## src/rtl/sram_pkg.sv

```systemverilog
// Shared types and default parameters for the SRAM responder slice.
//   state_t       : responder FSM states
//   DEF_*         : default WIDTH / DEPTH / WAIT_CYCLES
//   CNT_W         : wait-state counter width (covers WAIT_CYCLES 0..15)
package sram_pkg;

  typedef enum logic [1:0] {
    IDLE = 2'd0,
    WAIT = 2'd1,
    RESP = 2'd2,
    HOLD = 2'd3
  } state_t;

  localparam int unsigned DEF_WIDTH       = 16;
  localparam int unsigned DEF_DEPTH       = 64;
  localparam int unsigned DEF_WAIT_CYCLES = 2;
  localparam int unsigned CNT_W           = 4;

endpackage

```

## src/rtl/sram_responder_if.sv

```systemverilog
// Single-port valid/ready memory request interface.
//   valid_i/wr_rd_i/addr_i/wdata_i : request from initiator
//   ready_o/rdata_o/err_o          : one-cycle completion from responder
interface sram_responder_if #(
  parameter int unsigned WIDTH     = sram_pkg::DEF_WIDTH,
  parameter int unsigned ADDR_SIZE = $clog2(sram_pkg::DEF_DEPTH)
);

  logic                 valid_i;
  logic                 wr_rd_i;
  logic [ADDR_SIZE-1:0] addr_i;
  logic [WIDTH-1:0]     wdata_i;
  logic                 ready_o;
  logic [WIDTH-1:0]     rdata_o;
  logic                 err_o;

  modport master (
    output valid_i, wr_rd_i, addr_i, wdata_i,
    input  ready_o, rdata_o, err_o
  );

  modport slave (
    input  valid_i, wr_rd_i, addr_i, wdata_i,
    output ready_o, rdata_o, err_o
  );

endinterface

```

## src/rtl/sram_array.sv

```systemverilog
// WIDTH x DEPTH storage: synchronous write, registered read, async clear.
//   clk, rst_n     : clock, async active-low clear of all words and rdata
//   we/addr/wdata  : write port (caller guarantees addr < DEPTH when we=1)
//   re/rd_zero     : load rdata with mem[addr], or with 0 when rd_zero=1
//   rdata          : registered read data, holds between reads
module sram_array #(
  parameter int unsigned WIDTH     = 16,
  parameter int unsigned DEPTH     = 64,
  parameter int unsigned ADDR_SIZE = 6
) (
  input  logic                 clk,
  input  logic                 rst_n,
  input  logic                 we,
  input  logic                 re,
  input  logic                 rd_zero,
  input  logic [ADDR_SIZE-1:0] addr,
  input  logic [WIDTH-1:0]     wdata,
  output logic [WIDTH-1:0]     rdata
);

  logic [WIDTH-1:0] mem [DEPTH];

  // Storage and read register share one clear so reset wipes everything at once.
  always_ff @(posedge clk or negedge rst_n) begin
    if (!rst_n) begin
      for (int unsigned i = 0; i < DEPTH; i++) mem[i] <= '0;
      rdata <= '0;
    end else begin
      if (we) mem[addr] <= wdata;
      if (re) rdata <= rd_zero ? '0 : mem[addr];
    end
  end

endmodule

```

## src/rtl/sram_responder.sv

```systemverilog
// Responder end of the valid/ready memory interface with programmable wait states.
//   clk_i : clock
//   rst_i : async active-low reset (aborts any request, clears the array)
//   bus   : slave modport of sram_responder_if
module sram_responder
  import sram_pkg::*;
#(
  parameter int unsigned WIDTH       = DEF_WIDTH,
  parameter int unsigned DEPTH       = DEF_DEPTH,
  parameter int unsigned ADDR_SIZE   = $clog2(DEPTH),
  parameter int unsigned WAIT_CYCLES = DEF_WAIT_CYCLES
) (
  input  logic             clk_i,
  input  logic             rst_i,
  sram_responder_if.slave  bus
);

  state_t               state;
  logic [CNT_W-1:0]     cnt;
  logic [ADDR_SIZE-1:0] addr_q;
  logic                 wr_q;
  logic [WIDTH-1:0]     wdata_q;
  logic                 ready_q;
  logic                 err_q;
  logic [WIDTH-1:0]     rdata;

  logic                 go_resp_c;
  logic [ADDR_SIZE-1:0] acc_addr_c;
  logic                 acc_wr_c;
  logic [WIDTH-1:0]     acc_wdata_c;
  logic                 in_range_c;

  // The access happens on the edge that enters RESP; with zero wait states
  // that is the capture edge itself, so the live inputs are used in IDLE.
  always_comb begin
    acc_addr_c  = addr_q;
    acc_wr_c    = wr_q;
    acc_wdata_c = wdata_q;
    go_resp_c   = 1'b0;
    if (state == IDLE) begin
      acc_addr_c  = bus.addr_i;
      acc_wr_c    = bus.wr_rd_i;
      acc_wdata_c = bus.wdata_i;
      go_resp_c   = bus.valid_i && (WAIT_CYCLES == 0);
    end else if (state == WAIT) begin
      go_resp_c = (cnt == '0);
    end
    in_range_c = (32'(acc_addr_c) < DEPTH);
  end

  // Request FSM, wait counter and registered completion flags.
  always_ff @(posedge clk_i or negedge rst_i) begin
    if (!rst_i) begin
      state   <= IDLE;
      cnt     <= '0;
      addr_q  <= '0;
      wr_q    <= 1'b0;
      wdata_q <= '0;
      ready_q <= 1'b0;
      err_q   <= 1'b0;
    end else begin
      ready_q <= go_resp_c;
      err_q   <= go_resp_c && !in_range_c;
      case (state)
        IDLE: begin
          if (bus.valid_i) begin
            addr_q  <= bus.addr_i;
            wr_q    <= bus.wr_rd_i;
            wdata_q <= bus.wdata_i;
            if (WAIT_CYCLES == 0) begin
              state <= RESP;
            end else begin
              state <= WAIT;
              cnt   <= CNT_W'(WAIT_CYCLES - 1);
            end
          end
        end
        WAIT: begin
          if (cnt == '0) state <= RESP;
          else           cnt   <= cnt - CNT_W'(1);
        end
        RESP:    state <= HOLD;
        HOLD:    state <= IDLE;
        default: state <= IDLE;
      endcase
    end
  end

  sram_array #(
    .WIDTH     (WIDTH),
    .DEPTH     (DEPTH),
    .ADDR_SIZE (ADDR_SIZE)
  ) u_array (
    .clk     (clk_i),
    .rst_n   (rst_i),
    .we      (go_resp_c && acc_wr_c && in_range_c),
    .re      (go_resp_c && !acc_wr_c),
    .rd_zero (!in_range_c),
    .addr    (acc_addr_c),
    .wdata   (acc_wdata_c),
    .rdata   (rdata)
  );

  assign bus.ready_o = ready_q;
  assign bus.err_o   = err_q;
  assign bus.rdata_o = rdata;

endmodule
```

## src/flat_wrapper.sv

```systemverilog
// flat-port wrapper written by rule: the top's interface ports become plain ports
module sram_responder_flat import sram_pkg::*;
#(
  parameter int unsigned WIDTH       = DEF_WIDTH,
  parameter int unsigned DEPTH       = DEF_DEPTH,
  parameter int unsigned ADDR_SIZE   = $clog2(DEPTH),
  parameter int unsigned WAIT_CYCLES = DEF_WAIT_CYCLES
)
  (clk_i, rst_i, bus_valid_i, bus_wr_rd_i, bus_addr_i, bus_wdata_i, bus_ready_o, bus_rdata_o, bus_err_o);
  sram_responder_if #(.WIDTH(WIDTH), .ADDR_SIZE(ADDR_SIZE)) bus_i ();
  input  logic clk_i;
  input  logic rst_i;
  input wire logic [$bits(bus_i.valid_i)-1:0] bus_valid_i;
  input wire logic [$bits(bus_i.wr_rd_i)-1:0] bus_wr_rd_i;
  input wire logic [$bits(bus_i.addr_i)-1:0] bus_addr_i;
  input wire logic [$bits(bus_i.wdata_i)-1:0] bus_wdata_i;
  output wire logic [$bits(bus_i.ready_o)-1:0] bus_ready_o;
  output wire logic [$bits(bus_i.rdata_o)-1:0] bus_rdata_o;
  output wire logic [$bits(bus_i.err_o)-1:0] bus_err_o;
  assign bus_i.valid_i = bus_valid_i;
  assign bus_i.wr_rd_i = bus_wr_rd_i;
  assign bus_i.addr_i = bus_addr_i;
  assign bus_i.wdata_i = bus_wdata_i;
  assign bus_ready_o = bus_i.ready_o;
  assign bus_rdata_o = bus_i.rdata_o;
  assign bus_err_o = bus_i.err_o;
  sram_responder #(.WIDTH(WIDTH), .DEPTH(DEPTH), .ADDR_SIZE(ADDR_SIZE), .WAIT_CYCLES(WAIT_CYCLES)) u_core (.clk_i(clk_i), .rst_i(rst_i), .bus(bus_i));
endmodule
```

## config.mk

```make
export PLATFORM = ihp-sg13g2
export DESIGN_NAME = sram_responder_flat
export DESIGN_NICKNAME = d
export VERILOG_FILES = /design/src/rtl/sram_pkg.sv /design/src/rtl/sram_responder_if.sv /design/src/rtl/sram_array.sv /design/src/rtl/sram_responder.sv /design/src/flat_wrapper.sv
export SDC_FILE = /design/constraint.sdc
export NUM_CORES = 2
export LEC_CHECK = 0
export ABC_AREA = 1
export BUFFER_PORTS_ARGS = -buffer_cell sg13g2_buf_2
export CORE_ASPECT_RATIO = 0.6
export CORE_MARGIN = 18
export CORE_UTILIZATION = 60
export CTS_CLUSTER_DIAMETER = 80
export DETAILED_ROUTE_END_ITERATION = 10
export GPL_ROUTABILITY_DRIVEN = 0
export HOLD_SLACK_MARGIN = 0.08
export PLACE_DENSITY = 0.8
export SETUP_SLACK_MARGIN = 0.05
export SLEW_MARGIN = 10
export SYNTH_ARGS = -nofsm -noshare
export SYNTH_HDL_FRONTEND = slang
export SYNTH_SLANG_ARGS = --single-unit
```

## constraint.sdc

```tcl
create_clock -name clk_i -period 2 [get_ports clk_i]
set_clock_uncertainty 0.2 [all_clocks]
set_input_delay 0.1 -clock clk_i [delete_from_list [all_inputs] [get_ports clk_i]]
set_output_delay 0.1 -clock clk_i [all_outputs]
set_load 0.03 [all_outputs]
```

==> flow_metrics.tcl <==
set metrics [dict create \
    status "finished, violations left" \
    violations "fanout limit, setup timing" \
    syn_nets 6129 \
    syn_inst 6103 \
    timing.rr.start "u_core.state[0]" \
    ir_worst_vdd_mv 28.9 \
    setup_viol 1041 \
    grt_first_pass_wirelength_um 381000 \
    instances_no_fill 7267 \
    cts.sinks 1070 \
    maxSlewViolCount 0 \
    fp.dieH_um 350 \
    hold_class "flip-flop to flip-flop" \
    synth_area_um2 98800 \
    whs_ps 84.9 \
    cp-end-kind "flip-flop" \
    die-area_um2 196000 \
    regToRegSetupSlack_ps -420 \
    layout-drive-gt1-share_pct 20.1 \
    path_class "flip-flop to flip-flop" \
    fin_ws_ps -421 \
    wire_per_inst_um 41.3 \
    share_comb_of_total_power_pct 30.9 \
    finalHoldViolCount 0 \
    start_util_pct 60.9 \
    place_inst 6844 \
    wl_um 300000 \
    htreeDepth 5 \
    drc 0 \
    place_area_um2 103000 \
    cts.clk_slew.worst_paths_ps 30 \
    r2r_cells 18 \
    cts_tree "done" \
    r2r-end "u_core.u_array.mem[800]" \
    period_needed_ps 2420 \
    nFillCells 5730 \
    portBuffers 42 \
    cts_root_buffer "buf_16" \
    drtPass1Iterations 6 \
    maxCapViolations 0 \
    total_leakage_power_nw 3920 \
    fin_tns_setup_ps -186010 \
    power.switching_mw 24.0 \
    min_to "u_core.u_array.mem[548]" \
    track_usage_pct 16.8 \
    antenna_found_initial 1 \
    die_w_um 560 \
    clock_path_buffers 4 \
    netSwitchingFraction_pct 29.8 \
    critPathLaunch "u_core.state[0]" \
    synth_seq_cells 1070 \
    p_seq_share_pct 43.1 \
    ant_nets 0 \
    fp.coreArea_um2 162000 \
    rows 82 \
    drv_fanout 2 \
    clock.fmax_mhz 413 \
    num_vias 54200 \
    overflow 0 \
    grt_max_degree 17 \
    ys_seq_area_share_pct 53.0 \
    yosys_warnings 1 \
    p_int_mw 56.5 \
    pwr-share-clk_pct 26.0 \
    avgSynthCellArea_um2 16.2 \
    ios 44 \
    nWellTaps 0 \
    total_power_mw 80.6 \
    drt_iter0_drc 6573 \
    crit_fanout 5 \
    rsz0062_at_grt "yes" \
    clock_latency_ps 430 \
    vias_per_cell 7.46 \
    p_per_area_nw_per_um2 672 \
    final_nets 7280 \
    grt_pass1_vias 47800 \
    areaGrowthSynthToFinish_pct 21.4 \
    critPathRequiredTime_ps 2060 \
    fin_area_um2 120000 \
    min_path_cells 2 \
    critPathArrivalTime_ps 2480 \
    cts_buffers 183 \
    synth_cell_types 26 \
    max_slew_margin_pct 70.5 \
    min_from "u_core.u_array.mem[548]" \
    crit_path_start_kind "flip-flop" \
    hpwl_um 190000 \
    tightest_slew_ps 740 \
    final.period_utilization_pct 121 \
]
[metrics by stage]
step                      setup slack (ps)  utilization (%)
final                                 -421             73.9
after detailed placement              -643             63.7
after global placement                -507             63.7
after CTS                             -271             70.6
after floorplan                        316                -
after global routing                  -506             73.9
[what timing repair did]
| action | in CTS | in global routing |
|---|---|---|
| setup buffers | 42 | 128 |
| gates resized for setup | 208 | 562 |
| pin swaps | 30 | 125 |
| endpoints found under the hold margin | 417 | 0 |
| hold buffers | 67 | 0 |
| setup endpoints to repair | 1040 | 1040 |
[power by group through the flow]
stage,combinational (mW),clock (mW),sequential [mW]
2_1_floorplan,11.1,0,34.5
3_3_place_gp,19.4,0,34.7
3_5_place_dp,19.8,0,34.7
4_1_cts,21.3,20.4,34.5
5_1_grt,25.4,21.4,34.9
6_report,24.9,21.0,34.7
[synthesized netlist by cell type]
library cell     n  area share, %
buf_16          23            1.1
buf_4          151            2.2
nor3_2          23           0.38
a21o_1           1          0.013
and2_1           1         0.0092
nor2b_2          2          0.026
a22oi_1         14           0.15
dfrbpq_1      1070             53
buf_1          105           0.77
nor3_1           5          0.046
nand3_1        343            3.1
inv_4            1          0.011
o21ai_1       1303             12
buf_8          280            6.7
nor2_2          23           0.25
nor2b_1         21           0.19
nor2_1         276            2.0
nand2_1       2093             15
mux2_1           3          0.055
a21oi_2         20           0.29
inv_1          267            1.5
nand2b_2         1          0.015
a21oi_1          1         0.0092
tielo            1         0.0073
buf_2           24           0.22
nand2_2         51           0.56
[routing by layer]
layer	track usage, %	vias up	wire (um)
Metal1	-	22800	-
Metal2	36.0	25600	117000
Metal3	29.7	5425	134000
Metal4	1.59	412	43600
Metal5	0.610	-	5290
[area by class of cell]
cell class	count	area, um2	area share [%]
flip-flops and latches	1070	52400	43.7
multi-input cells	4181	35000	29.2
repair buffers	1549	22400	18.7
clock buffers	189	8570	7.15
inverters	268	1470	1.22
diodes	7	38.1	0.0318
clock inverters	2	10.9	0.00908
tie cells	1	7.26	0.00605
[flip-flops by register name, indices dropped and copies added (netlist names)]
name,cells
u_core.addr_q,6
u_core.bus.ready_o,1
u_core.cnt,4
u_core.state,2
u_core.u_array.mem,1024
u_core.u_array.rdata,16
u_core.wdata_q,16
u_core.wr_q,1
[layout by cell type, fill, tap and decap left out, types with 223 or more instances in the layout]
| cell | Yosys | final |
|---|---|---|
| dfrbpq_1 | 1070 | 1068 |
| nand3_1 | 343 | 343 |
| buf_2 | 24 | 252 |
| nand2_2 | 51 | 225 |
| o21ai_1 | 1303 | 1303 |
| nor2_1 | 276 | 223 |
| buf_1 | 105 | 580 |
| inv_1 | 267 | 268 |
| buf_8 | 280 | 342 |
| buf_16 | 23 | 263 |
| buf_4 | 151 | 234 |
| nand2_1 | 2093 | 1919 |
[critical path, cell delays in order, from the launching register on]
cell      delay, ps
dfrbpq_2        190
buf_4            80
buf_8            80
nor3_2          120
nor2_2          100
buf_8           100
nor2_2           70
buf_8           110
buf_16           80
buf_8            70
nand2_2         100
buf_8           120
buf_8            80
nor2_2          100
buf_8           120
nand2_2         140
buf_1           150
buf_8           100
o21ai_1         140
[kinds of logic after synthesis]
group	after synthesis	synth area share, %
AO/OA/AOI/OAI	1339	12.4
buffers and inverters	851	12.4
flip-flops	1070	53.0
multiplexers	3	0.0551
other	1	0.00734
AND/OR/NAND/NOR	2839	22.0
[worst max-delay path by stage]
stage | endpoint | slack [ps] | cells after the start
after floorplan | u_core.u_array.rdata[13] | 320 | 18
after global placement | u_core.u_array.rdata[13] | -510 | 16
after detailed placement | u_core.u_array.rdata[13] | -640 | 19
after CTS | u_core.u_array.rdata[13] | -270 | 18
after global routing | u_core.u_array.rdata[13] | -510 | 18
final | u_core.u_array.mem[800] | -420 | 18
Power figures use the tool's default switching activity.
